This design was run with a modified .lib file in place of the original IHP SG13G2 PDK's. Gate delays, capacitances and power were changed (see the excerpt below), so these are not the results of the original IHP SG13G2. The PDK's .lef, .gds and wire RC files are unchanged.

**src/rtl/i2c_cmd_seq_if.sv**
```systemverilog
`default_nettype none
// =============================================================================
// Module : i2c_cmd_seq_if
// Host command / FIFO / i2c_top-side signal bundle for i2c_cmd_seq.
// Rev    : 1.0
// =============================================================================
interface i2c_cmd_seq_if;
    logic       cmd_valid;
    logic       cmd_ready;
    logic [6:0] cmd_addr;
    logic       cmd_rw;
    logic [3:0] cmd_nbyte;
    logic       tx_wr;
    logic [7:0] tx_data;
    logic       tx_full;
    logic       rx_rd;
    logic [7:0] rx_data;
    logic       rx_empty;
    logic       m_en;
    logic [6:0] m_address;
    logic       m_rw;
    logic [3:0] m_N_byte;
    logic [7:0] m_data_in;
    logic [7:0] m_data_out;
    logic       m_byte_done;
    logic       m_busy;
    logic       done;
    logic       tx_ovf;
    logic       rx_ovf;
    logic       err_timeout;

    // Sequencer side
    modport slave (
        input  cmd_valid, cmd_addr, cmd_rw, cmd_nbyte, tx_wr, tx_data, rx_rd,
               m_data_out, m_byte_done, m_busy,
        output cmd_ready, tx_full, rx_data, rx_empty, m_en, m_address, m_rw,
               m_N_byte, m_data_in, done, tx_ovf, rx_ovf, err_timeout
    );

    // Host / master-model side
    modport master (
        output cmd_valid, cmd_addr, cmd_rw, cmd_nbyte, tx_wr, tx_data, rx_rd,
               m_data_out, m_byte_done, m_busy,
        input  cmd_ready, tx_full, rx_data, rx_empty, m_en, m_address, m_rw,
               m_N_byte, m_data_in, done, tx_ovf, rx_ovf, err_timeout
    );
endinterface
`default_nettype wire

```
**src/rtl/i2c_cmd_seq.sv**
```systemverilog
`default_nettype none
// =============================================================================
// Module : i2c_cmd_seq
// Command sequencer in front of i2c_top with TX/RX byte FIFOs.
// Optional watchdog enabled by macro I2C_TIMEOUT_EN.
// Rev    : 1.0
// =============================================================================
module i2c_cmd_seq #(
    parameter int DEPTH          = 8,
    parameter int TIMEOUT_CYCLES = 4096
) (
    input  wire logic     clk,
    input  wire logic     reset,
    i2c_cmd_seq_if.slave  bus
);

    localparam int c_PW = $clog2(DEPTH);
    localparam int c_CW = c_PW + 1;
    localparam logic [c_CW-1:0] c_FULL = c_CW'(DEPTH);

    typedef enum logic [1:0] {
        S_IDLE      = 2'd0,
        S_START     = 2'd1,
        S_XFER      = 2'd2,
        S_WAIT_IDLE = 2'd3
    } state_t;

    state_t          r_state, w_state_nxt;
    logic [6:0]      r_addr;
    logic            r_rw;
    logic [3:0]      r_nbyte, r_cnt;
    logic            r_done, w_done_nxt, w_m_en;
    logic            r_tx_ovf, r_rx_ovf;

    logic [7:0]      r_tx_mem [DEPTH];
    logic [c_PW-1:0] r_tx_wp, r_tx_rp;
    logic [c_CW-1:0] r_tx_cnt;
    logic [7:0]      r_rx_mem [DEPTH];
    logic [c_PW-1:0] r_rx_wp, r_rx_rp;
    logic [c_CW-1:0] r_rx_cnt;

    logic            w_accept, w_byte, w_last, w_timeout;
    logic            w_tx_full, w_rx_full, w_rx_empty;
    logic            w_tx_pop, w_tx_push, w_rx_pop, w_rx_push;
    logic [c_CW-1:0] w_tx_pop_n;

    assign w_tx_full  = (r_tx_cnt == c_FULL);
    assign w_rx_full  = (r_rx_cnt == c_FULL);
    assign w_rx_empty = (r_rx_cnt == '0);

    // A write is only accepted once every one of its bytes is already queued
    assign bus.cmd_ready = (r_state == S_IDLE) && !r_done &&
                           (bus.cmd_rw || (5'(r_tx_cnt) >= {1'b0, bus.cmd_nbyte}));
    assign w_accept  = bus.cmd_valid && bus.cmd_ready;
    assign w_byte    = (r_state == S_XFER) && bus.m_byte_done;
    assign w_last    = w_byte && ((r_cnt + 4'd1) == r_nbyte);

    assign w_tx_pop  = w_byte && !r_rw && (r_tx_cnt != '0);
    assign w_tx_push = bus.tx_wr && (!w_tx_full || w_tx_pop);
    assign w_rx_pop  = bus.rx_rd && !w_rx_empty;
    assign w_rx_push = w_byte && r_rw && (!w_rx_full || w_rx_pop);

`ifdef I2C_TIMEOUT_EN
    localparam int c_WDW = $clog2(TIMEOUT_CYCLES + 1);
    logic [c_WDW-1:0] r_wdog;
    logic             r_err_timeout;
    logic [4:0]       w_rem;

    assign w_timeout = (r_state != S_IDLE) && !bus.m_byte_done &&
                       (r_wdog == c_WDW'(TIMEOUT_CYCLES));
    // Bytes of the aborted write still sitting in the TX FIFO
    assign w_rem = {1'b0, r_nbyte} - {1'b0, r_cnt};
    assign w_tx_pop_n = w_tx_pop ? c_CW'(1) :
                        (w_timeout && !r_rw) ?
                            ((5'(r_tx_cnt) < w_rem) ? r_tx_cnt : c_CW'(w_rem)) : '0;
    assign bus.err_timeout = r_err_timeout;

    always_ff @(posedge clk or posedge reset) begin
        if (reset) begin
            r_wdog        <= '0;
            r_err_timeout <= 1'b0;
        end else begin
            if (w_accept || bus.m_byte_done || (r_state == S_IDLE))
                r_wdog <= '0;
            else if (r_wdog != c_WDW'(TIMEOUT_CYCLES))
                r_wdog <= r_wdog + 1'b1;
            if (w_timeout)
                r_err_timeout <= 1'b1;
        end
    end
`else
    assign w_timeout  = 1'b0;
    assign w_tx_pop_n = w_tx_pop ? c_CW'(1) : '0;
    // Watchdog absent: flag is a constant 0
    assign bus.err_timeout = (TIMEOUT_CYCLES < 0);
`endif

    always_comb begin
        w_state_nxt = r_state;
        w_m_en      = 1'b0;
        w_done_nxt  = 1'b0;
        case (r_state)
            S_IDLE: begin
                if (w_accept)
                    w_state_nxt = S_START;
            end
            S_START: begin
                w_m_en = 1'b1;
                if (bus.m_busy)
                    w_state_nxt = (r_nbyte == 4'd0) ? S_WAIT_IDLE : S_XFER;
            end
            S_XFER: begin
                w_m_en = !w_last;
                if (w_last)
                    w_state_nxt = S_WAIT_IDLE;
            end
            S_WAIT_IDLE: begin
                if (!bus.m_busy) begin
                    w_state_nxt = S_IDLE;
                    w_done_nxt  = 1'b1;
                end
            end
            default: w_state_nxt = S_IDLE;
        endcase
        if (w_timeout) begin
            w_state_nxt = S_IDLE;
            w_m_en      = 1'b0;
            w_done_nxt  = 1'b1;
        end
    end

    always_ff @(posedge clk or posedge reset) begin
        if (reset) begin
            r_state  <= S_IDLE;
            r_done   <= 1'b0;
            r_addr   <= '0;
            r_rw     <= 1'b0;
            r_nbyte  <= '0;
            r_cnt    <= '0;
            r_tx_ovf <= 1'b0;
            r_rx_ovf <= 1'b0;
        end else begin
            r_state <= w_state_nxt;
            r_done  <= w_done_nxt;
            if (w_accept) begin
                r_addr  <= bus.cmd_addr;
                r_rw    <= bus.cmd_rw;
                r_nbyte <= bus.cmd_nbyte;
                r_cnt   <= '0;
            end else if (w_byte) begin
                r_cnt <= r_cnt + 4'd1;
            end
            if (bus.tx_wr && !w_tx_push)
                r_tx_ovf <= 1'b1;
            if (w_byte && r_rw && !w_rx_push)
                r_rx_ovf <= 1'b1;
        end
    end

    always_ff @(posedge clk or posedge reset) begin
        if (reset) begin
            for (int i = 0; i < DEPTH; i++) begin
                r_tx_mem[i] <= '0;
                r_rx_mem[i] <= '0;
            end
            r_tx_wp  <= '0;
            r_tx_rp  <= '0;
            r_tx_cnt <= '0;
            r_rx_wp  <= '0;
            r_rx_rp  <= '0;
            r_rx_cnt <= '0;
        end else begin
            if (w_tx_push) begin
                r_tx_mem[r_tx_wp] <= bus.tx_data;
                r_tx_wp           <= r_tx_wp + 1'b1;
            end
            r_tx_rp  <= r_tx_rp + c_PW'(w_tx_pop_n);
            r_tx_cnt <= r_tx_cnt + c_CW'(w_tx_push) - w_tx_pop_n;

            if (w_rx_push) begin
                r_rx_mem[r_rx_wp] <= bus.m_data_out;
                r_rx_wp           <= r_rx_wp + 1'b1;
            end
            if (w_rx_pop)
                r_rx_rp <= r_rx_rp + 1'b1;
            r_rx_cnt <= r_rx_cnt + c_CW'(w_rx_push) - c_CW'(w_rx_pop);
        end
    end

    assign bus.m_en      = w_m_en;
    assign bus.m_address = r_addr;
    assign bus.m_rw      = r_rw;
    assign bus.m_N_byte  = r_nbyte;
    assign bus.m_data_in = r_tx_mem[r_tx_rp];
    assign bus.tx_full   = w_tx_full;
    assign bus.rx_data   = r_rx_mem[r_rx_rp];
    assign bus.rx_empty  = w_rx_empty;
    assign bus.done      = r_done;
    assign bus.tx_ovf    = r_tx_ovf;
    assign bus.rx_ovf    = r_rx_ovf;

endmodule
`default_nettype wire
```
**src/flat_wrapper.sv**
```systemverilog
// flat-port wrapper written by rule: the top's interface ports become plain ports
module i2c_cmd_seq_flat 
#(
    parameter int DEPTH          = 8,
    parameter int TIMEOUT_CYCLES = 4096
)
  (clk, reset, bus_cmd_valid, bus_cmd_addr, bus_cmd_rw, bus_cmd_nbyte, bus_tx_wr, bus_tx_data, bus_rx_rd, bus_m_data_out, bus_m_byte_done, bus_m_busy, bus_cmd_ready, bus_tx_full, bus_rx_data, bus_rx_empty, bus_m_en, bus_m_address, bus_m_rw, bus_m_N_byte, bus_m_data_in, bus_done, bus_tx_ovf, bus_rx_ovf, bus_err_timeout);
  i2c_cmd_seq_if bus_i ();
  input  wire logic clk;
  input  wire logic reset;
  input wire logic [$bits(bus_i.cmd_valid)-1:0] bus_cmd_valid;
  input wire logic [$bits(bus_i.cmd_addr)-1:0] bus_cmd_addr;
  input wire logic [$bits(bus_i.cmd_rw)-1:0] bus_cmd_rw;
  input wire logic [$bits(bus_i.cmd_nbyte)-1:0] bus_cmd_nbyte;
  input wire logic [$bits(bus_i.tx_wr)-1:0] bus_tx_wr;
  input wire logic [$bits(bus_i.tx_data)-1:0] bus_tx_data;
  input wire logic [$bits(bus_i.rx_rd)-1:0] bus_rx_rd;
  input wire logic [$bits(bus_i.m_data_out)-1:0] bus_m_data_out;
  input wire logic [$bits(bus_i.m_byte_done)-1:0] bus_m_byte_done;
  input wire logic [$bits(bus_i.m_busy)-1:0] bus_m_busy;
  output wire logic [$bits(bus_i.cmd_ready)-1:0] bus_cmd_ready;
  output wire logic [$bits(bus_i.tx_full)-1:0] bus_tx_full;
  output wire logic [$bits(bus_i.rx_data)-1:0] bus_rx_data;
  output wire logic [$bits(bus_i.rx_empty)-1:0] bus_rx_empty;
  output wire logic [$bits(bus_i.m_en)-1:0] bus_m_en;
  output wire logic [$bits(bus_i.m_address)-1:0] bus_m_address;
  output wire logic [$bits(bus_i.m_rw)-1:0] bus_m_rw;
  output wire logic [$bits(bus_i.m_N_byte)-1:0] bus_m_N_byte;
  output wire logic [$bits(bus_i.m_data_in)-1:0] bus_m_data_in;
  output wire logic [$bits(bus_i.done)-1:0] bus_done;
  output wire logic [$bits(bus_i.tx_ovf)-1:0] bus_tx_ovf;
  output wire logic [$bits(bus_i.rx_ovf)-1:0] bus_rx_ovf;
  output wire logic [$bits(bus_i.err_timeout)-1:0] bus_err_timeout;
  assign bus_i.cmd_valid = bus_cmd_valid;
  assign bus_i.cmd_addr = bus_cmd_addr;
  assign bus_i.cmd_rw = bus_cmd_rw;
  assign bus_i.cmd_nbyte = bus_cmd_nbyte;
  assign bus_i.tx_wr = bus_tx_wr;
  assign bus_i.tx_data = bus_tx_data;
  assign bus_i.rx_rd = bus_rx_rd;
  assign bus_i.m_data_out = bus_m_data_out;
  assign bus_i.m_byte_done = bus_m_byte_done;
  assign bus_i.m_busy = bus_m_busy;
  assign bus_cmd_ready = bus_i.cmd_ready;
  assign bus_tx_full = bus_i.tx_full;
  assign bus_rx_data = bus_i.rx_data;
  assign bus_rx_empty = bus_i.rx_empty;
  assign bus_m_en = bus_i.m_en;
  assign bus_m_address = bus_i.m_address;
  assign bus_m_rw = bus_i.m_rw;
  assign bus_m_N_byte = bus_i.m_N_byte;
  assign bus_m_data_in = bus_i.m_data_in;
  assign bus_done = bus_i.done;
  assign bus_tx_ovf = bus_i.tx_ovf;
  assign bus_rx_ovf = bus_i.rx_ovf;
  assign bus_err_timeout = bus_i.err_timeout;
  i2c_cmd_seq #(.DEPTH(DEPTH), .TIMEOUT_CYCLES(TIMEOUT_CYCLES)) u_core (.clk(clk), .reset(reset), .bus(bus_i));
endmodule
```
**config.mk**
```make
export PLATFORM = ihp-sg13g2
export DESIGN_NAME = i2c_cmd_seq_flat
export DESIGN_NICKNAME = d
export VERILOG_FILES = /design/src/rtl/i2c_cmd_seq_if.sv /design/src/rtl/i2c_cmd_seq.sv /design/src/flat_wrapper.sv
export SDC_FILE = /design/constraint.sdc
export NUM_CORES = 1
export LEC_CHECK = 0
export BUFFER_PORTS_ARGS = -buffer_cell sg13g2_buf_2
export CAP_MARGIN = 20
export CORE_UTILIZATION = 30
export DETAILED_ROUTE_END_ITERATION = 10
export HOLD_SLACK_MARGIN = 0.15
export LIB_FILES = /design/modified/sg13g2_stdcell_typ_1p20V_25C.lib
export REMOVE_ABC_BUFFERS = 1
export SYNTH_ARGS = -nofsm -noshare
export SYNTH_HDL_FRONTEND = slang
export SYNTH_SLANG_ARGS = --single-unit
```
**constraint.sdc**
```tcl
create_clock -name clk -period 5 [get_ports clk]
set_clock_uncertainty 0.15 [all_clocks]
set_input_delay 1 -clock clk [delete_from_list [all_inputs] [get_ports clk]]
set_output_delay 1 -clock clk [all_outputs]
set_load 0.01 [all_outputs]
```
**ihp-sg13g2_excerpts/config.mk**
```make
# Some lines of ihp-sg13g2/config.mk
# A value set with ?= is a default, which the design's own settings replace.
export DONT_USE_CELLS += \
sg13g2_lgcp_1 \
sg13g2_sighold \
sg13g2_slgcp_1 \
sg13g2_dfrbp_2
export MIN_ROUTING_LAYER    ?= Metal2
export MAX_ROUTING_LAYER    ?= Metal5
```
**ihp-sg13g2_excerpts/tech.lef**
```lef
# Some lines of ihp-sg13g2/lef/sg13g2_tech.lef
LAYER Metal1
  TYPE ROUTING ;
  DIRECTION HORIZONTAL ;
  PITCH 0.42 ;
  WIDTH 0.16 ;
END Metal1
LAYER Metal2
  TYPE ROUTING ;
  DIRECTION VERTICAL ;
  PITCH 0.48 ;
  WIDTH 0.20 ;
END Metal2
LAYER Metal3
  TYPE ROUTING ;
  DIRECTION HORIZONTAL ;
  PITCH 0.42 ;
  WIDTH 0.20 ;
END Metal3
LAYER Metal4
  TYPE ROUTING ;
  DIRECTION VERTICAL ;
  PITCH 0.48 ;
  WIDTH 0.20 ;
END Metal4
LAYER Metal5
  TYPE ROUTING ;
  DIRECTION HORIZONTAL ;
  PITCH 0.42 ;
  WIDTH 0.20 ;
END Metal5
# Some lines of ihp-sg13g2/lef/sg13g2_stdcell.lef
SITE CoreSite
  CLASS CORE ;
  SIZE 0.48 BY 3.78 ;
END CoreSite
```
**ihp-sg13g2_excerpts/setRC.tcl**
```tcl
# Some lines of ihp-sg13g2/setRC.tcl
# Resistance in kohm and capacitance in pF, per um of wire. Final timing uses extracted values instead.
set_layer_rc -layer Metal2 -resistance 2.53519E-03 -capacitance 1.69121E-04
set_layer_rc -layer Metal3 -resistance 1.54329E-03 -capacitance 1.82832E-04
set_layer_rc -layer Metal4 -resistance 6.31424E-04 -capacitance 1.66454E-04
set_layer_rc -layer Metal5 -resistance 6.84051E-04 -capacitance 8.57431E-05
set_wire_rc -signal -resistance 2.07259E-03 -capacitance 1.73072E-04
set_wire_rc -clock -resistance 2.48603E-03 -capacitance 1.44812E-04
```
**ihp-sg13g2_excerpts/modified/cells.lib**
```liberty
/* modified .lib (not the original values) */
/* Excerpt of the modified library that the flow read. It holds, for a selection of cell families,
   the type with the most total area after synthesis (run 1). Some cells of the worst setup path
   after synthesis (run 1) are included. Some of that path's arcs have their delay table, with only
   the index points near the path's slews and loads. Where several tables fit an arc's edges, the
   slowest sets its delay; tables that set no delay on this path are left out. Further tables are
   examples, with their first few index points only. Other cells, attributes and tables are omitted.
   */
/* /design/modified/sg13g2_stdcell_typ_1p20V_25C.lib (modified) */
library (sg13g2_stdcell_typ_1p20V_25C) {
  delay_model : table_lookup;
  capacitive_load_unit (1,pf);
  leakage_power_unit : "1pW";
  time_unit : "1ns";
  voltage_unit : "1V";
  nom_voltage : 1.2;
  power_lut_template (POWER_7x7ds1) {
    variable_1 : input_transition_time;
    variable_2 : total_output_net_capacitance;
  }
  lu_table_template (TIMING_DELAY_7x7ds1) {
    variable_1 : input_net_transition;
    variable_2 : total_output_net_capacitance;
  }
  power_lut_template (passive_POWER_7x1ds1) {
    variable_1 : input_transition_time;
  }
  cell (sg13g2_a221oi_1) {
    area : 14.5152;
    cell_leakage_power : 238.363;
    pin (Y) {
      direction : "output";
      function : "!((A1*A2)+(B1*B2)+C1)";
      max_capacitance : 0.3;
      timing () {
        related_pin : "A2";
        timing_sense : negative_unate;
        timing_type : combinational;
        when : "(A1 * !B1 * !B2 * !C1)";
        cell_fall (TIMING_DELAY_7x7ds1) {
          index_1 ("0.0966, 0.174");
          index_2 ("0.001, 0.0234, 0.039");
          values ( \
            "0.10784, 0.235046, 0.315297", \
            "0.13673, 0.275811, 0.358414" \
          );
        }
      }
      timing () {
        related_pin : "C1";
        timing_sense : negative_unate;
        timing_type : combinational;
        when : "(!A1 * !A2 * B1 * !B2)";
        cell_rise (TIMING_DELAY_7x7ds1) {
          index_1 ("0.0186, 0.0966");
          index_2 ("0.001, 0.0234");
          values ( \
            "0.0742192, 0.27802", \
            "0.108865, 0.31742" \
          );
        }
      }
    }
    pin (A1) {
      direction : "input";
      capacitance : 0.00308521;
      rise_capacitance : 0.0030589;
      fall_capacitance : 0.00311152;
    }
    pin (A2) {
      direction : "input";
      capacitance : 0.00312257;
      rise_capacitance : 0.00317279;
      fall_capacitance : 0.00307236;
    }
    pin (B1) {
      direction : "input";
      capacitance : 0.00304151;
      rise_capacitance : 0.00303286;
      fall_capacitance : 0.00305016;
    }
    pin (B2) {
      direction : "input";
      capacitance : 0.00314141;
      rise_capacitance : 0.00320866;
      fall_capacitance : 0.00307418;
    }
    pin (C1) {
      direction : "input";
      capacitance : 0.00297014;
      rise_capacitance : 0.0030507;
      fall_capacitance : 0.00288957;
    }
  }
  cell (sg13g2_and4_1) {
    area : 14.5152;
    cell_leakage_power : 161.024;
    pin (X) {
      direction : "output";
      function : "(A*B*C*D)";
      max_capacitance : 0.3;
      timing () {
        related_pin : "A";
        timing_sense : positive_unate;
        timing_type : combinational;
        cell_rise (TIMING_DELAY_7x7ds1) {
          index_1 ("0.0186, 0.0966");
          index_2 ("0.001, 0.0234");
          values ( \
            "0.119472, 0.206483", \
            "0.151053, 0.238784" \
          );
        }
      }
    }
    pin (A) {
      direction : "input";
      capacitance : 0.00251196;
      rise_capacitance : 0.00249778;
      fall_capacitance : 0.00252613;
    }
    pin (B) {
      direction : "input";
      capacitance : 0.00264554;
      rise_capacitance : 0.00268208;
      fall_capacitance : 0.00260899;
    }
    pin (C) {
      direction : "input";
      capacitance : 0.00264066;
      rise_capacitance : 0.00268707;
      fall_capacitance : 0.00259425;
    }
    pin (D) {
      direction : "input";
      capacitance : 0.0026491;
      rise_capacitance : 0.00270551;
      fall_capacitance : 0.00259268;
    }
  }
  cell (sg13g2_buf_1) {
    area : 7.2576;
    cell_leakage_power : 226.15;
    pin (X) {
      direction : "output";
      function : "A";
      max_capacitance : 0.3;
      timing () {
        related_pin : "A";
        timing_sense : positive_unate;
        timing_type : combinational;
        cell_rise (TIMING_DELAY_7x7ds1) {
          index_1 ("0.0186, 0.0966");
          index_2 ("0.001, 0.0234");
          values ( \
            "0.0442338, 0.10263", \
            "0.0738471, 0.132813" \
          );
        }
      }
      internal_power () {
        related_pin : "A";
        rise_power (POWER_7x7ds1) {
          index_1 ("0.0186, 0.0966");
          index_2 ("0.001, 0.0234, 0.039");
          values ( \
            "0.00480011, 0.00514451, 0.00513567", \
            "0.00457216, 0.00485445, 0.00491896" \
          );
        }
      }
    }
    pin (A) {
      direction : "input";
      capacitance : 0.0026708;
      rise_capacitance : 0.00270542;
      fall_capacitance : 0.00263618;
    }
  }
  cell (sg13g2_dfrbpq_1) {
    area : 48.9888;
    cell_leakage_power : 964.875;
    pin (Q) {
      direction : "output";
      function : "IQ";
      max_capacitance : 0.3;
      timing () {
        related_pin : "CLK";
        timing_sense : non_unate;
        timing_type : rising_edge;
        cell_rise (TIMING_DELAY_7x7ds1) {
          index_1 ("0.0186, 0.0966, 0.174");
          index_2 ("0.001, 0.0234");
          values ( \
            "0.178196, 0.252574", \
            "0.221027, 0.29606", \
            "0.250289, 0.325185" \
          );
        }
      }
    }
    pin (CLK) {
      direction : "input";
      capacitance : 0.0034898;
      rise_capacitance : 0.00374138;
      fall_capacitance : 0.00319628;
      internal_power () {
        rise_power (passive_POWER_7x1ds1) {
          index_1 ("0.0186, 0.0966, 0.174");
          values ( \
            "0.012041, 0.0116199, 0.0116487" \
          );
        }
      }
    }
    pin (D) {
      direction : "input";
      capacitance : 0.00178872;
      rise_capacitance : 0.00177601;
      fall_capacitance : 0.00180145;
    }
    pin (RESET_B) {
      direction : "input";
      capacitance : 0.00640919;
      rise_capacitance : 0.0064217;
      fall_capacitance : 0.00639876;
    }
    ff (IQ,IQN) {
      clear : "RESET_B'";
      clocked_on : "CLK";
      next_state : "D";
    }
  }
  cell (sg13g2_inv_1) {
    area : 5.4432;
    cell_leakage_power : 62.3732;
    pin (Y) {
      direction : "output";
      function : "!(A)";
      max_capacitance : 0.3;
      timing () {
        related_pin : "A";
        timing_sense : negative_unate;
        timing_type : combinational;
        cell_rise (TIMING_DELAY_7x7ds1) {
          index_1 ("0.0186, 0.0966");
          index_2 ("0.001, 0.0234");
          values ( \
            "0.0170687, 0.0704644", \
            "0.0330617, 0.105725" \
          );
        }
      }
    }
    pin (A) {
      direction : "input";
      capacitance : 0.00361299;
      rise_capacitance : 0.00367819;
      fall_capacitance : 0.00354779;
    }
  }
  cell (sg13g2_mux2_1) {
    area : 18.144;
    cell_leakage_power : 406.459;
    pin (X) {
      direction : "output";
      function : "(!S*A0)+(S*A1)";
      max_capacitance : 0.3;
      timing () {
        related_pin : "A0";
        timing_sense : positive_unate;
        timing_type : combinational;
        cell_rise (TIMING_DELAY_7x7ds1) {
          index_1 ("0.0186, 0.0966");
          index_2 ("0.001, 0.0234, 0.039");
          values ( \
            "0.1112, 0.2106, 0.27308", \
            "0.161187, 0.261055, 0.32367" \
          );
        }
      }
      internal_power () {
        related_pin : "S";
        rise_power (POWER_7x7ds1) {
          index_1 ("0.0186, 0.0966, 0.174");
          index_2 ("0.001, 0.0234");
          values ( \
            "0.00807833, 0.00841706", \
            "0.00799703, 0.00831859", \
            "0.00796926, 0.00822781" \
          );
        }
      }
    }
    pin (A0) {
      direction : "input";
      capacitance : 0.00322544;
      rise_capacitance : 0.00327469;
      fall_capacitance : 0.00317617;
    }
    pin (A1) {
      direction : "input";
      capacitance : 0.00334615;
      rise_capacitance : 0.0033952;
      fall_capacitance : 0.00329709;
    }
    pin (S) {
      direction : "input";
      capacitance : 0.00585836;
      rise_capacitance : 0.00591204;
      fall_capacitance : 0.00580467;
    }
  }
  cell (sg13g2_nand3_1) {
    area : 9.072;
    cell_leakage_power : 176.113;
    pin (Y) {
      direction : "output";
      function : "!(A*B*C)";
      max_capacitance : 0.3;
      timing () {
        related_pin : "A";
        timing_sense : negative_unate;
        timing_type : combinational;
        cell_rise (TIMING_DELAY_7x7ds1) {
          index_1 ("0.0186, 0.0966");
          index_2 ("0.001, 0.0234");
          values ( \
            "0.02485, 0.0867056", \
            "0.0478154, 0.128397" \
          );
        }
      }
    }
    pin (A) {
      direction : "input";
      capacitance : 0.00359971;
      rise_capacitance : 0.00364467;
      fall_capacitance : 0.00355475;
    }
    pin (B) {
      direction : "input";
      capacitance : 0.00376186;
      rise_capacitance : 0.00389364;
      fall_capacitance : 0.00363009;
    }
    pin (C) {
      direction : "input";
      capacitance : 0.00372396;
      rise_capacitance : 0.00387531;
      fall_capacitance : 0.00357261;
    }
  }
  cell (sg13g2_nor2_1) {
    area : 7.2576;
    cell_leakage_power : 168.335;
    pin (Y) {
      direction : "output";
      function : "!(A+B)";
      max_capacitance : 0.3;
    }
    pin (A) {
      direction : "input";
      capacitance : 0.00389207;
      rise_capacitance : 0.00385559;
      fall_capacitance : 0.00392855;
    }
    pin (B) {
      direction : "input";
      capacitance : 0.0037364;
      rise_capacitance : 0.00383075;
      fall_capacitance : 0.00364204;
    }
  }
  cell (sg13g2_nor2b_1) {
    area : 9.072;
    pin (Y) {
      direction : "output";
      function : "!(A+!B_N)";
      max_capacitance : 0.3;
      timing () {
        related_pin : "B_N";
        timing_sense : positive_unate;
        timing_type : combinational;
        cell_fall (TIMING_DELAY_7x7ds1) {
          index_1 ("0.0186, 0.0966, 0.174");
          index_2 ("0.001, 0.0234");
          values ( \
            "0.0689466, 0.132115", \
            "0.108019, 0.172569", \
            "0.132273, 0.197971" \
          );
        }
      }
    }
    pin (A) {
      direction : "input";
      capacitance : 0.00374205;
      rise_capacitance : 0.00383665;
      fall_capacitance : 0.00364746;
    }
    pin (B_N) {
      direction : "input";
      capacitance : 0.00290039;
      rise_capacitance : 0.00293905;
      fall_capacitance : 0.00286175;
    }
  }
  cell (sg13g2_nor4_1) {
    area : 10.8864;
    pin (Y) {
      direction : "output";
      function : "!(A+B+C+D)";
      max_capacitance : 0.3;
      timing () {
        related_pin : "D";
        timing_sense : negative_unate;
        timing_type : combinational;
        cell_rise (TIMING_DELAY_7x7ds1) {
          index_1 ("0.0186, 0.0966, 0.174");
          index_2 ("0.001, 0.0234");
          values ( \
            "0.0834004, 0.3986", \
            "0.112016, 0.428407", \
            "0.134242, 0.460117" \
          );
        }
      }
    }
    pin (A) {
      direction : "input";
      capacitance : 0.00382304;
      rise_capacitance : 0.00377907;
      fall_capacitance : 0.003867;
    }
    pin (B) {
      direction : "input";
      capacitance : 0.00384384;
      rise_capacitance : 0.00383215;
      fall_capacitance : 0.00385551;
    }
    pin (C) {
      direction : "input";
      capacitance : 0.00380458;
      rise_capacitance : 0.0038223;
      fall_capacitance : 0.00378685;
    }
    pin (D) {
      direction : "input";
      capacitance : 0.00362572;
      rise_capacitance : 0.00374331;
      fall_capacitance : 0.00350813;
    }
  }
  cell (sg13g2_o21ai_1) {
    area : 9.072;
    cell_leakage_power : 174.763;
    pin (Y) {
      direction : "output";
      function : "!((A1+A2)*B1)";
      max_capacitance : 0.3;
      timing () {
        related_pin : "A1";
        timing_sense : negative_unate;
        timing_type : combinational;
        cell_rise (TIMING_DELAY_7x7ds1) {
          index_1 ("0.0186, 0.0966, 0.174");
          index_2 ("0.001, 0.0234, 0.039");
          values ( \
            "0.0588205, 0.196792, 0.291266", \
            "0.0839065, 0.225308, 0.320031", \
            "0.100218, 0.249713, 0.344783" \
          );
        }
      }
    }
    pin (A1) {
      direction : "input";
      capacitance : 0.00343898;
      rise_capacitance : 0.00353346;
      fall_capacitance : 0.0033445;
    }
    pin (A2) {
      direction : "input";
      capacitance : 0.00340741;
      rise_capacitance : 0.00359809;
      fall_capacitance : 0.00321673;
    }
    pin (B1) {
      direction : "input";
      capacitance : 0.00327382;
      rise_capacitance : 0.00336561;
      fall_capacitance : 0.00318203;
    }
  }
  cell (sg13g2_or2_1) {
    area : 9.072;
    cell_leakage_power : 117.193;
    pin (X) {
      direction : "output";
      function : "(A+B)";
      max_capacitance : 0.3;
      timing () {
        related_pin : "A";
        timing_sense : positive_unate;
        timing_type : combinational;
        cell_rise (TIMING_DELAY_7x7ds1) {
          index_1 ("0.0186, 0.0966, 0.174");
          index_2 ("0.001, 0.0234, 0.039");
          values ( \
            "0.062567, 0.135799, 0.184009", \
            "0.103819, 0.177631, 0.225901", \
            "0.130422, 0.205199, 0.253423" \
          );
        }
      }
    }
    pin (A) {
      direction : "input";
      capacitance : 0.00316;
      rise_capacitance : 0.0031479;
      fall_capacitance : 0.00317208;
    }
    pin (B) {
      direction : "input";
      capacitance : 0.00294031;
      rise_capacitance : 0.00300667;
      fall_capacitance : 0.00287395;
    }
  }
  cell (sg13g2_tielo) {
    area : 7.2576;
    cell_leakage_power : 77.5163;
    pin (L_LO) {
      direction : "output";
      function : "0";
    }
  }
  cell (sg13g2_xnor2_1) {
    area : 14.5152;
    cell_leakage_power : 233.72;
    pin (Y) {
      direction : "output";
      function : "!(A^B)";
      max_capacitance : 0.3;
      timing () {
        related_pin : "A";
        timing_sense : non_unate;
        timing_type : combinational;
        cell_rise (TIMING_DELAY_7x7ds1) {
          index_1 ("0.0186, 0.0966, 0.174");
          index_2 ("0.001, 0.0234, 0.039");
          values ( \
            "0.0495005, 0.169638, 0.251476", \
            "0.0745634, 0.198911, 0.28108", \
            "0.090133, 0.224194, 0.307073" \
          );
        }
      }
    }
    pin (A) {
      direction : "input";
      capacitance : 0.00708346;
      rise_capacitance : 0.00712527;
      fall_capacitance : 0.00704164;
    }
    pin (B) {
      direction : "input";
      capacitance : 0.00641127;
      rise_capacitance : 0.00643811;
      fall_capacitance : 0.00638443;
    }
  }
}
```
The following results are with the modified .lib, not the original.
======== Cells and area after synthesis (run 1), for the excerpt's cell types ========
instances and area
  cell                           count  area of all instances (sq um)
  dfrbpq_1                       169    8279.1
  mux2_1                         151    2739.7
  buf_1                          43     312.1
  xnor2_1                        15     217.7
  o21ai_1                        15     136.1
  nor2_1                         17     123.4
  nand3_1                        13     117.9
  a221oi_1                       6      87.1
  inv_1                          15     81.6
  nor2b_1                        8      72.6
  nor4_1                         6      65.3
  and4_1                         4      58.1
  or2_1                          2      18.1
  tielo                          1      7.3
  types not in the excerpt (23)  123    2335.1
  all cells                      588    14651.3

======== Worst setup path after synthesis (run 1), arc by arc ========
No wires, ideal clock.
start of the path
  kind .................................... in2out
  arrival at the input port ............... 1.0000 ns
arc by arc
  cell      arc       transitions   input slew (ns)  fanout  output load (pF)  arc delay (ns)  arrival at the output (ns)
  nor2b_1   B_N -> Y  fall -> fall  0.0000           1       0.0029            0.0649          1.0649
  a221oi_1  C1 -> Y   fall -> rise  0.0278           1       0.0032            0.0981          1.1631
  a221oi_1  A2 -> Y   rise -> fall  0.1329           3       0.0141            0.1989          1.3620
  nor4_1    D -> Y    fall -> rise  0.1644           1       0.0100            0.2619          1.6239
at the end point
  arrival time ............................ 1.6239 ns
  required time ........................... 3.8500 ns
  setup slack ............................. 2.2261 ns

The following results are with the modified .lib, not the original.
==> out/metrics.cfg, run 1 <==
[detailed_routing]
drtAntennaViolNets=0
drt_iter0_drc=155
drc_errors=0
vias=4688
wl_per_cell_um=34.2
dr.pass1.iters=4
vias_per_cell=6.73
drt-total-wl_mm=23.9

[synthesis]
synth_cell_types=37
synth_warnings=1
netlist_area_mm2=0.0147
synth_cells=588
yosys.area_share.simple_pct=6.25
synth_mux_area_share_pct=28.0
ys.flop_type=dfrbpq_1
synth.largest_area_cell=dfrbpq_1
synthXorXnorAreaFrac_pct=2.28
yosysSeqAreaShare_pct=56.5
netlist_top_cells_count=dfrbpq_1, mux2_1, buf_1
synth-compound-area-share_pct=2.44
synthTopCellsByArea=dfrbpq_1, mux2_1, mux4_1
synth.most_common_cell=dfrbpq_1
synth_top_area_share_pct=56.5
synth_comb_area_leader=multiplexers
synth.avg_cell_area_um2=24.9
ys_seq_elements=169

[clocking]
cts_setup_buffers=0
cts_tree=done
htreeDepth=5
cts_sinks=169
clk_pin_slew_worst_paths_ns=0.03
postCtsHoldBufs=0
cts_root_buf=buf_8
numCtsBuffers=49
cts_resized=0
clockBufferDepth=3
clk_latency_ns=0.35

[timing]
drv_fanout=1
worst_slack_ns=1.97
hold_viol=0
fin_crit_ns=3.03
finalSetupTns_ns=0
whs_ns=0.179
drv_slew=0
fin_crit_sh_pct=60.6
setup_viol=0
tightest_slew_ns=0.805
rsz0062_at_grt=no
fmax_mhz=330
slew_headroom_pct=67.9

[global_routing]
grt_max_degree=17
grt_use_metal3_pct=8.79
busiest_layer=Metal2
grt_pass1_wl_mm=37.0
grtUsagemetal4_pct=0
grt-ovfl-total=0
grt_pass1_vias=5275
antenna_found_initial=0
grtUsageTotal_pct=4.85
grtUsagemetal2_pct=10.7

[worst_setup_path]
worstSetupStartpointType=register
end_kind=output port
crit_path_start=u_core.r_rx_rp[0]$_DFFE_PP0P_
critPathBufInv=3
cp_data_required_time_ns=3.85
path_depth=5
path_class=reg2out
ff2ff_path_depth=5
arrival_ns=1.88
cp_max_fo=6
slowest_stage=mux4_1
cp_common_cell=buf_1
crit_chain=buf_1, buf_1, mux4_1, mux2_1, buf_2
r2r-end=u_core.r_tx_mem[27]$_DFFE_PP0P_
cpLargestDelayFamily=buffers and inverters
endpoint=bus_rx_data[7]
reg2reg_slack_ns=2.49
critPathMaxStageDelay_ns=0.40
rr_startpoint=u_core.r_state[0]$_DFFE_PP0P_

[layout]
fin_nets=725
antenna_cells=0
area_growth_pct=13.2
drive_gt1_share_pct=19.4
finalInstanceArea_mm2=0.0166

[outcome]
violations=fanout limit
status=finished, violations left

[floorplan]
initial_core_util_pct=30.3
fp.dieW_um=256
dieHeight_um=256
core_area_mm2=0.0483
pin_count=71
fp.dieArea_mm2=0.0655
nWellTaps=0
rows=58

[power_and_ir_drop]
totalPowerFinal_mw=5.76
ir_drop_v=0.00282
power.density_mw_per_mm2=347
p_leak_nw=2930

[placement]
place.gp.congestion=0.533
pre_cts_ws_ns=1.73
portBuffers=69
hpwlAfterDp_mm=16.5
placed_cell_area_mm2=0.0150

[job]
drv_cap=0

[hold_path]
hold_class=reg2reg

-- metrics by stage --
| step | std cells | util (%) |
|---|---|---|
| after floorplan | 527 | - |
| after global placement | 639 | 31.1 |
| after detailed placement | 639 | 31.1 |
| after CTS | 697 | 34.3 |
| after global routing | 697 | 34.3 |
| final | 697 | 34.3 |
-- how the worst min path moves through the flow --
| stage | to | slack, ns | from | depth (start not counted) |
|---|---|---|---|---|
| after detailed placement | u_core.bus.tx_ovf$_DFFE_PP0P_ | 0.17 | u_core.bus.tx_ovf$_DFFE_PP0P_ | 1 |
| after CTS | u_core.bus.tx_ovf$_DFFE_PP0P_ | 0.18 | u_core.bus.tx_ovf$_DFFE_PP0P_ | 1 |
| after global placement | u_core.bus.tx_ovf$_DFFE_PP0P_ | 0.17 | u_core.bus.tx_ovf$_DFFE_PP0P_ | 1 |
| after global routing | u_core.bus.tx_ovf$_DFFE_PP0P_ | 0.19 | u_core.bus.tx_ovf$_DFFE_PP0P_ | 1 |
| after floorplan | u_core.r_rx_wp[0]$_DFFE_PP0P_ | 0.17 | u_core.r_rx_wp[0]$_DFFE_PP0P_ | 2 |
| final | u_core.bus.tx_ovf$_DFFE_PP0P_ | 0.18 | u_core.bus.tx_ovf$_DFFE_PP0P_ | 1 |
-- final cells by class --
| type | instances | area, um^2 |
|---|---|---|
| inverter | 17 | 107 |
| timing repair buffer | 112 | 938 |
| multi-input combinational | 340 | 5710 |
| fill | 2938 | 31700 |
| sequential | 169 | 8280 |
| clock inverter | 9 | 49.0 |
| clock buffer | 49 | 1500 |
| tie | 1 | 7.26 |
-- registers in the layout, indices dropped and copies added, names as in the netlist --
signal                cells
u_core.bus.done           1
u_core.bus.m_N_byte       4
u_core.bus.m_address      7
u_core.bus.m_rw           1
u_core.bus.rx_ovf         1
u_core.bus.tx_ovf         1
u_core.r_cnt              4
u_core.r_rx_cnt           4
u_core.r_rx_mem          64
u_core.r_rx_rp            3
u_core.r_rx_wp            3
u_core.r_state            2
u_core.r_tx_cnt           4
u_core.r_tx_mem          64
u_core.r_tx_rp            3
u_core.r_tx_wp            3
-- cells in the final DEF (no fill, tap or decap), types with 6 or more instances in the layout --
cell	Yosys	layout
a21oi_1	9	9
a221oi_1	6	6
buf_1	43	43
buf_16	1	16
buf_2	13	69
buf_8	2	33
dfrbpq_1	169	169
inv_1	15	24
mux2_1	151	151
mux2_2	7	7
mux4_1	32	32
nand2_1	12	12
nand2b_1	7	7
nand3_1	13	13
nor2_1	17	17
nor2b_1	8	8
nor4_1	6	6
o21ai_1	15	15
xnor2_1	15	15
xor2_1	8	8
-- logic make-up after synthesis --
logic type	count (synthesis)
compound gates	34
flops	169
simple gates	93
xor+xnor	23
other cells	1
mux	190
buf+inv	78
-- power by group --
part / internal (mW) / switching, mW
clock: 0.805 / 0.517
combinational: 0.753 / 0.548
sequential: 2.85 / 0.289
total: 4.41 / 1.35
-- layer usage --
layer   vias to the layer above  routed length, um
Metal1                     2480                  -
Metal2                     2191              11900
Metal3                       15              11900
Metal4                        2                 34
Metal5                        -                  1
(Power assumes the default switching activity.)
==> inputs of run 2 (changes only) <==
--- a/config.mk
+++ b/config.mk
@@ -5,6 +5,7 @@
 export SDC_FILE = /design/constraint.sdc
 export NUM_CORES = 1
 export LEC_CHECK = 0
+export ABC_AREA = 1
 export BUFFER_PORTS_ARGS = -buffer_cell sg13g2_buf_2
 export CAP_MARGIN = 20
 export CORE_UTILIZATION = 30
==> constraint.sdc (replaced) <==
create_clock -name clk -period 2.54 [get_ports clk]
set_clock_uncertainty 0.15 [all_clocks]
set_input_delay 0.508 -clock clk [delete_from_list [all_inputs] [get_ports clk]]
set_output_delay 0.508 -clock clk [all_outputs]
set_load 0.01 [all_outputs]
The following results are with the modified .lib, not the original.
==> run 2 against run 1 <==
  * Global-route usage grew 0.67 points
  * Register-to-register slack worse by 1.9 ns
  * Sequential share of layout area shrank 2.7 points
  * Die area grew 1.3%
  * Total power up 94%
  * Non-clock buffer count increased by 65
  * The run still ends with fanout limit unresolved
  * Core utilization is 1.7 points higher
  * Clock-buffer cell count unchanged
==> out/metrics.cfg, run 2 <==
[placement]
portBuffers=69  ; unchanged
place.gp.congestion=0.506  ; -5.1%
hpwlAfterDp_mm=20.4  ; +23%
dpl.cell_count=1058  ; +66%

[floorplan]
rows=58  ; unchanged
nWellTaps=0  ; unchanged
pin_count=71  ; unchanged
dieHeight_um=258  ; +0.66%
core_area_mm2=0.0487  ; +0.87%
initial_core_util_pct=30.5  ; +0.20 points
fp.dieArea_mm2=0.0664  ; +1.3%
fp.dieW_um=258  ; +0.66%

[power_and_ir_drop]
switching_power_mw=3.19  ; +140%
p_sw_share_pct=28.4  ; +5.0 points
pwr-share-seq_pct=52.6  ; -1.9 points
power_frac_comb_pct=24.1  ; +1.5 points
ir_drop_v=0.00659  ; +130%
totalPowerFinal_mw=11.2  ; +94%
power.density_mw_per_mm2=639  ; +84%
p_leak_nw=2860  ; -2.4%
p_clk_share_pct=23.3  ; +0.3 points
p_int_mw=8.02  ; +82%

[worst_setup_path]
critPathBufInv=4  ; +1
r2r-end=u_core.r_tx_mem[47]$_DFFE_PP0P_
reg2reg_slack_ns=0.59  ; -1.90 ns
cpLargestDelayFamily=buffers and inverters
cp_common_cell=buf_1
ff2ff_path_depth=8  ; +3
end_kind=output port
critPathMaxStageDelay_ns=0.20  ; -0.20 ns
cp_max_fo=8  ; +2
cp_data_required_time_ns=1.88  ; -1.97 ns
worstSetupStartpointType=register
slowest_stage=dfrbpq_1
path_class=reg2out
crit_chain=buf_1, buf_1, buf_1, o21ai_1, o21ai_1, mux2_1, buf_2
rr_startpoint=u_core.r_state[1]$_DFFE_PP0P_
arrival_ns=1.63  ; -0.25 ns

[global_routing]
grt_pass1_vias=6730  ; +28%
antenna_found_initial=0  ; unchanged
grt_max_degree=17  ; unchanged
grt_pass1_wl_mm=43.4  ; +17%
grt-ovfl-total=0  ; unchanged
grtUsageTotal_pct=5.52  ; +0.67 points

[timing]
tightest_slew_ns=0.384  ; -0.421 ns
fin_crit_ns=2.28
slew_headroom_pct=84.7  ; +17 points
hold_viol=0  ; unchanged
fin_crit_sh_pct=90.0
rsz0062_at_grt=no
drv_slew=0  ; unchanged
fmax_mhz=438
drv_fanout=1  ; unchanged
setup_viol=0  ; unchanged

[layout]
fin_nets=1159  ; +60%
final_core_utilization_pct=36.0  ; +1.7 points
final_common_cell=o21ai_1
area_growth_pct=17.9
fillCellCount=3136  ; +6.7%
final_cell_mix=o21ai_1, nand2_1, dfrbpq_1
antenna_cells=0  ; unchanged
drive_gt1_share_pct=13.1  ; -6.3 points
fin_cells=1131  ; +62%

[clocking]
postCtsHoldBufs=8  ; +8
cts_tree=done
numCtsBuffers=49  ; unchanged
cts_root_buf=buf_8
clk_latency_ns=0.35  ; about the same
cts_resized=0  ; unchanged
clockBufferDepth=3  ; unchanged
cts_setup_buffers=0  ; unchanged
clk_pin_slew_worst_paths_ns=0.03  ; about the same
htreeDepth=5  ; unchanged
cts_sinks=169  ; unchanged

[detailed_routing]
dr.pass1.iters=5  ; +1
drc_errors=0  ; unchanged
wl_per_cell_um=24.4  ; -29%
vias=6646  ; +42%
vias_per_cell=5.88  ; -13%
drt-total-wl_mm=27.6  ; +16%
drt_iter0_drc=313  ; +100%
drtAntennaViolNets=0  ; unchanged

[hold_path]
min-delay-start=u_core.r_rx_mem[52]$_DFFE_PP0P_
hold_class=reg2reg
holdPathEnd=u_core.r_rx_mem[52]$_DFFE_PP0P_
hold_depth=2  ; +1

[synthesis]
synth.most_common_cell=o21ai_1
netlist_top_cells_count=o21ai_1, nand2_1, dfrbpq_1
synth_comb_area_leader=simple AND/OR/NAND/NOR gates
synthXorXnorAreaFrac_pct=2.73  ; +0.45 points
synth_cell_types=27  ; -27%
ys_seq_elements=169  ; unchanged
synth_warnings=1  ; unchanged
ys.flop_type=dfrbpq_1
synth_cells=941  ; +60%
synth_mux_area_share_pct=1.10  ; -27 points
synth.largest_area_cell=dfrbpq_1
synth_top_area_share_pct=55.7  ; -0.85 points
synth.avg_cell_area_um2=15.8  ; -37%
yosysSeqAreaShare_pct=55.7  ; -0.85 points
netlist_area_mm2=0.0149  ; +1.5%
synthTopCellsByArea=dfrbpq_1, o21ai_1, nand2_1
synth-compound-area-share_pct=13.5  ; +11 points
yosys.area_share.simple_pct=20.1  ; +14 points

[outcome]
status=finished, violations left
violations=fanout limit

[job]
drv_cap=0  ; unchanged

-- run 2: power by group through the flow --
stage                     Clock (mW)  Sequential (mW)  Combinational [mW]
after floorplan                    0             5.93                1.75
after global placement             0             5.91                2.64
after detailed placement           0             5.92                2.71
after CTS                       2.65             5.90                2.74
after global routing            2.77             5.97                3.05
final                           2.61             5.89                2.70
-- run 2: worst min-delay path: cells and delay by family, from the launching register on --
| kind | cells | cell delay [ns] |
|---|---|---|
| compound gates | 1 | 0.03 |
| flops | 1 | 0.20 |
| simple gates | 1 | 0.04 |
-- run 2: how the worst max path moves through the flow --
stage	cells past startpoint	slack (ns)	startpoint	to
2_1_floorplan	1	-1.43	reset	u_core.bus.done$_DFF_PP0_
3_3_place_gp	10	0.44	bus_m_byte_done	u_core.r_tx_mem[40]$_DFFE_PP0P_
3_5_place_dp	9	0.36	bus_m_byte_done	u_core.r_tx_mem[47]$_DFFE_PP0P_
4_1_cts	7	0.23	u_core.r_tx_rp[2]$_DFF_PP0_	bus_m_data_in[7]
5_1_grt	7	0.1	u_core.r_tx_rp[2]$_DFF_PP0_	bus_m_data_in[7]
6_report	7	0.26	u_core.r_tx_rp[2]$_DFF_PP0_	bus_m_data_in[7]
-- run 2: kinds of logic after synthesis --
kind of cell	count (synthesis)
xor+xnor	28
simple gates	368
buf+inv	150
flops	169
compound gates	216
mux	9
other cells	1
-- run 2: per-stage QoR --
step                setup WS [ns]  hold WS, ns  area (um^2)  TNS [ns]
CTS                         0.229        0.153        17400         0
global route               0.0997        0.155        17500         0
global placement            0.441        0.155        15700         0
detailed placement          0.356        0.158        15700         0
floorplan                   -1.43        0.145        14400   -241.00
finish                      0.255        0.166        17500         0
-- run 2: final cells by class --
cell class	count	area (um^2)	share of cell area [%]
clock inverters	9	49.0	0.279
flip-flops and latches	169	8280	47.2
multi-input cells	621	5570	31.7
inverters	105	581	3.31
repair buffers	177	1560	8.87
tie cells	1	7.26	0.0414
clock buffers	49	1500	8.57
-- run 2: routing by layer --
layer | up-vias | GRT usage, % | wire (um)
Metal3 | 85 | 8.84 | 12200
Metal2 | 3008 | 13.7 | 15000
Metal4 | 0 | 0 | 453
Metal5 | - | 0 | 0
Metal1 | 3553 | - | -
==> inputs of run 3 (changes only) <==
--- a/config.mk
+++ b/config.mk
@@ -8,6 +8,7 @@
 export ABC_AREA = 1
 export BUFFER_PORTS_ARGS = -buffer_cell sg13g2_buf_2
 export CAP_MARGIN = 20
+export CORE_ASPECT_RATIO = 1.2
 export CORE_UTILIZATION = 30
 export DETAILED_ROUTE_END_ITERATION = 10
 export HOLD_SLACK_MARGIN = 0.15
@@ -16,3 +17,4 @@
 export SYNTH_ARGS = -nofsm -noshare
 export SYNTH_HDL_FRONTEND = slang
 export SYNTH_SLANG_ARGS = --single-unit
+export TNS_END_PERCENT = 100
The following results are with the modified .lib, not the original.
==> run 3 against run 2 <==
  * The flow still finishes with violations (fanout limit)
  * First-iteration DRC count increased by 10%
  * Hold slack got worse by 0.00059 ns
  * Worst setup slack got worse by 0.023 ns
  * Register-to-register slack improved by 0.09 ns
  * Core utilization decreased by 0.35 points
  * Clock-buffer cell count unchanged
  * Final cell count decreased by 0.53%
  * Critical endpoint is now bus_rx_data[6]
  * Total power about the same
  * Fmax decreased by 0.99%
  * Combinational power about the same
  * Sequential power about the same
==> out/metrics.cfg, run 3 (synthesis results as in run 2) <==
[outcome]
status=finished, violations left
violations=fanout limit

[global_routing]
grt-ovfl-total=0  ; unchanged
grtUsageTotal_pct=5.72  ; +0.20 points
grt_max_degree=17  ; unchanged
grt_pass1_wl_mm=45.1  ; +3.9%
antenna_found_initial=0  ; unchanged
grt_pass1_vias=6978  ; +3.7%

[layout]
multiInputGateArea_mm2=0.00557  ; unchanged
area_growth_pct=17.5
finalInstanceArea_mm2=0.0175  ; -0.39%
drive_gt1_share_pct=13.4  ; +0.34 points
final_cell_mix=o21ai_1, nand2_1, dfrbpq_1
seq_area_mm2=0.00828  ; unchanged
fillCellCount=3149  ; +0.41%
antenna_cells=0  ; unchanged
fin_nets=1153  ; -0.52%
final_common_cell=o21ai_1

[placement]
hpwlAfterDp_mm=20.6  ; +1.0%
portBuffers=69  ; unchanged
place.gp.congestion=0.513  ; +1.4%
placed_cell_area_mm2=0.0158  ; about the same

[floorplan]
fp.dieW_um=238  ; -7.5%
rows=64  ; +10%
initial_core_util_pct=30.4  ; -0.17 points
fp.dieArea_mm2=0.0665  ; about the same
dieHeight_um=279  ; +8.2%
core_area_mm2=0.0490  ; +0.57%
pin_count=71  ; unchanged
nWellTaps=0  ; unchanged

[detailed_routing]
vias_per_cell=6.00  ; +2.2%
drt-total-wl_mm=28.0  ; +1.5%
wl_per_cell_um=24.9  ; +2.0%
drt_iter0_drc=345  ; +10%
drc_errors=0  ; unchanged
dr.pass1.iters=5  ; unchanged
vias=6755  ; +1.6%
drtAntennaViolNets=0  ; unchanged

[worst_setup_path]
cp_max_fo=8  ; unchanged
r2r-end=u_core.r_tx_mem[35]$_DFFE_PP0P_
arrival_ns=1.65  ; +0.02 ns
end_kind=output port
crit_path_start=u_core.r_rx_rp[0]$_DFFE_PP0P_
cp_data_required_time_ns=1.88  ; about the same
worstSetupStartpointType=register
endpoint=bus_rx_data[6]
path_class=reg2out
reg2reg_slack_ns=0.68  ; +0.09 ns
rr_startpoint=u_core.r_state[1]$_DFFE_PP0P_
ff2ff_path_depth=9  ; +1

[clocking]
cts_sinks=169  ; unchanged
numCtsBuffers=49  ; unchanged
clk_latency_ns=0.35  ; about the same
clk_pin_slew_worst_paths_ns=0.02  ; about the same
cts_setup_buffers=0  ; unchanged
htreeDepth=5  ; unchanged
cts_root_buf=buf_8
cts_resized=0  ; unchanged
cts_tree=done
clockBufferDepth=3  ; unchanged
postCtsHoldBufs=7  ; -1

[timing]
hold_viol=0  ; unchanged
fmax_mhz=433  ; -0.99%
fin_crit_ns=2.31  ; +0.0229 ns
finalSetupTns_ns=0  ; unchanged
slew_headroom_pct=86.4  ; +1.7 points
rsz0062_at_grt=no
fin_crit_sh_pct=90.9  ; +0.90 points
setup_viol=0  ; unchanged
drv_slew=0  ; unchanged
drv_fanout=1  ; unchanged
whs_ns=0.165  ; -0.000585 ns
tightest_slew_ns=0.341  ; -0.0430 ns

[power_and_ir_drop]
ir_drop_v=0.00888  ; +35%
totalPowerFinal_mw=11.2  ; about the same
switching_power_mw=3.19  ; +0.19%
pwr-share-seq_pct=52.5  ; about the same
power_frac_comb_pct=24.2  ; about the same
p_int_mw=8.01  ; -0.11%
p_clk_share_pct=23.3  ; about the same
power.density_mw_per_mm2=641  ; +0.37%
p_sw_share_pct=28.5  ; +0.059 points
p_leak_nw=2890  ; +0.85%

[hold_path]
hold_class=reg2reg

[job]
drv_cap=0  ; unchanged

-- run 3: layout make-up --
cell class / instances / area share [%]
repair buffers: 171 / 8.51
multi-input cells: 621 / 31.9
tie cells: 1 / 0.0415
clock inverters: 9 / 0.280
inverters: 105 / 3.32
flip-flops and latches: 169 / 47.4
clock buffers: 49 / 8.61
-- run 3: power groups by stage --
| stage | sequential [mW] | combinational, mW | clock (mW) |
|---|---|---|---|
| 2_1_floorplan | 5.93 | 1.75 | 0 |
| 3_3_place_gp | 5.90 | 2.65 | 0 |
| 3_5_place_dp | 5.91 | 2.71 | 0 |
| 4_1_cts | 5.89 | 2.74 | 2.66 |
| 5_1_grt | 5.96 | 3.08 | 2.77 |
| 6_report | 5.88 | 2.71 | 2.61 |
-- run 3: critical path, cell delays in order (launching register included) --
cell      delay, ns
dfrbpq_1       0.27
buf_1          0.17
buf_1          0.20
buf_1          0.20
nand2b_1       0.09
nand3_1        0.07
nand4_1        0.13
nand2_1        0.06
inv_1          0.03
buf_2          0.07
-- run 3: routing by layer --
metal   wire [um]  up-vias  GRT usage [%]
Metal1          -     3542              -
Metal2      15600     3122           14.7
Metal3      11900       91           8.79
Metal4        526        0         0.0330
Metal5          0        -              0
-- run 3: through the flow --
stage | utilization [%] | worst slack (ns) | cells
after detailed placement | 32.2 | 0.421 | 1057
final | 35.7 | 0.232 | 1125
after global routing | 35.7 | 0.0831 | 1125
after CTS | 35.6 | 0.203 | 1122
after global placement | 32.2 | 0.465 | 1057
after floorplan | - | -1.43 | 896
-- run 3: worst min path at each step --
stage | startpoint | end | slack [ns] | cells past startpoint
finish | u_core.bus.rx_ovf$_DFFE_PP0P_ | u_core.bus.rx_ovf$_DFFE_PP0P_ | 0.17 | 1
global route | bus_m_data_out[0] | u_core.r_rx_mem[40]$_DFFE_PP0P_ | 0.15 | 3
CTS | bus_cmd_nbyte[0] | u_core.bus.m_N_byte[0]$_DFFE_PP0P_ | 0.15 | 3
detailed placement | u_core.r_rx_mem[63]$_DFFE_PP0P_ | u_core.r_rx_mem[63]$_DFFE_PP0P_ | 0.16 | 2
global placement | u_core.r_rx_mem[62]$_DFFE_PP0P_ | u_core.r_rx_mem[62]$_DFFE_PP0P_ | 0.16 | 2
floorplan | u_core.r_rx_mem[16]$_DFFE_PP0P_ | u_core.r_rx_mem[16]$_DFFE_PP0P_ | 0.15 | 2
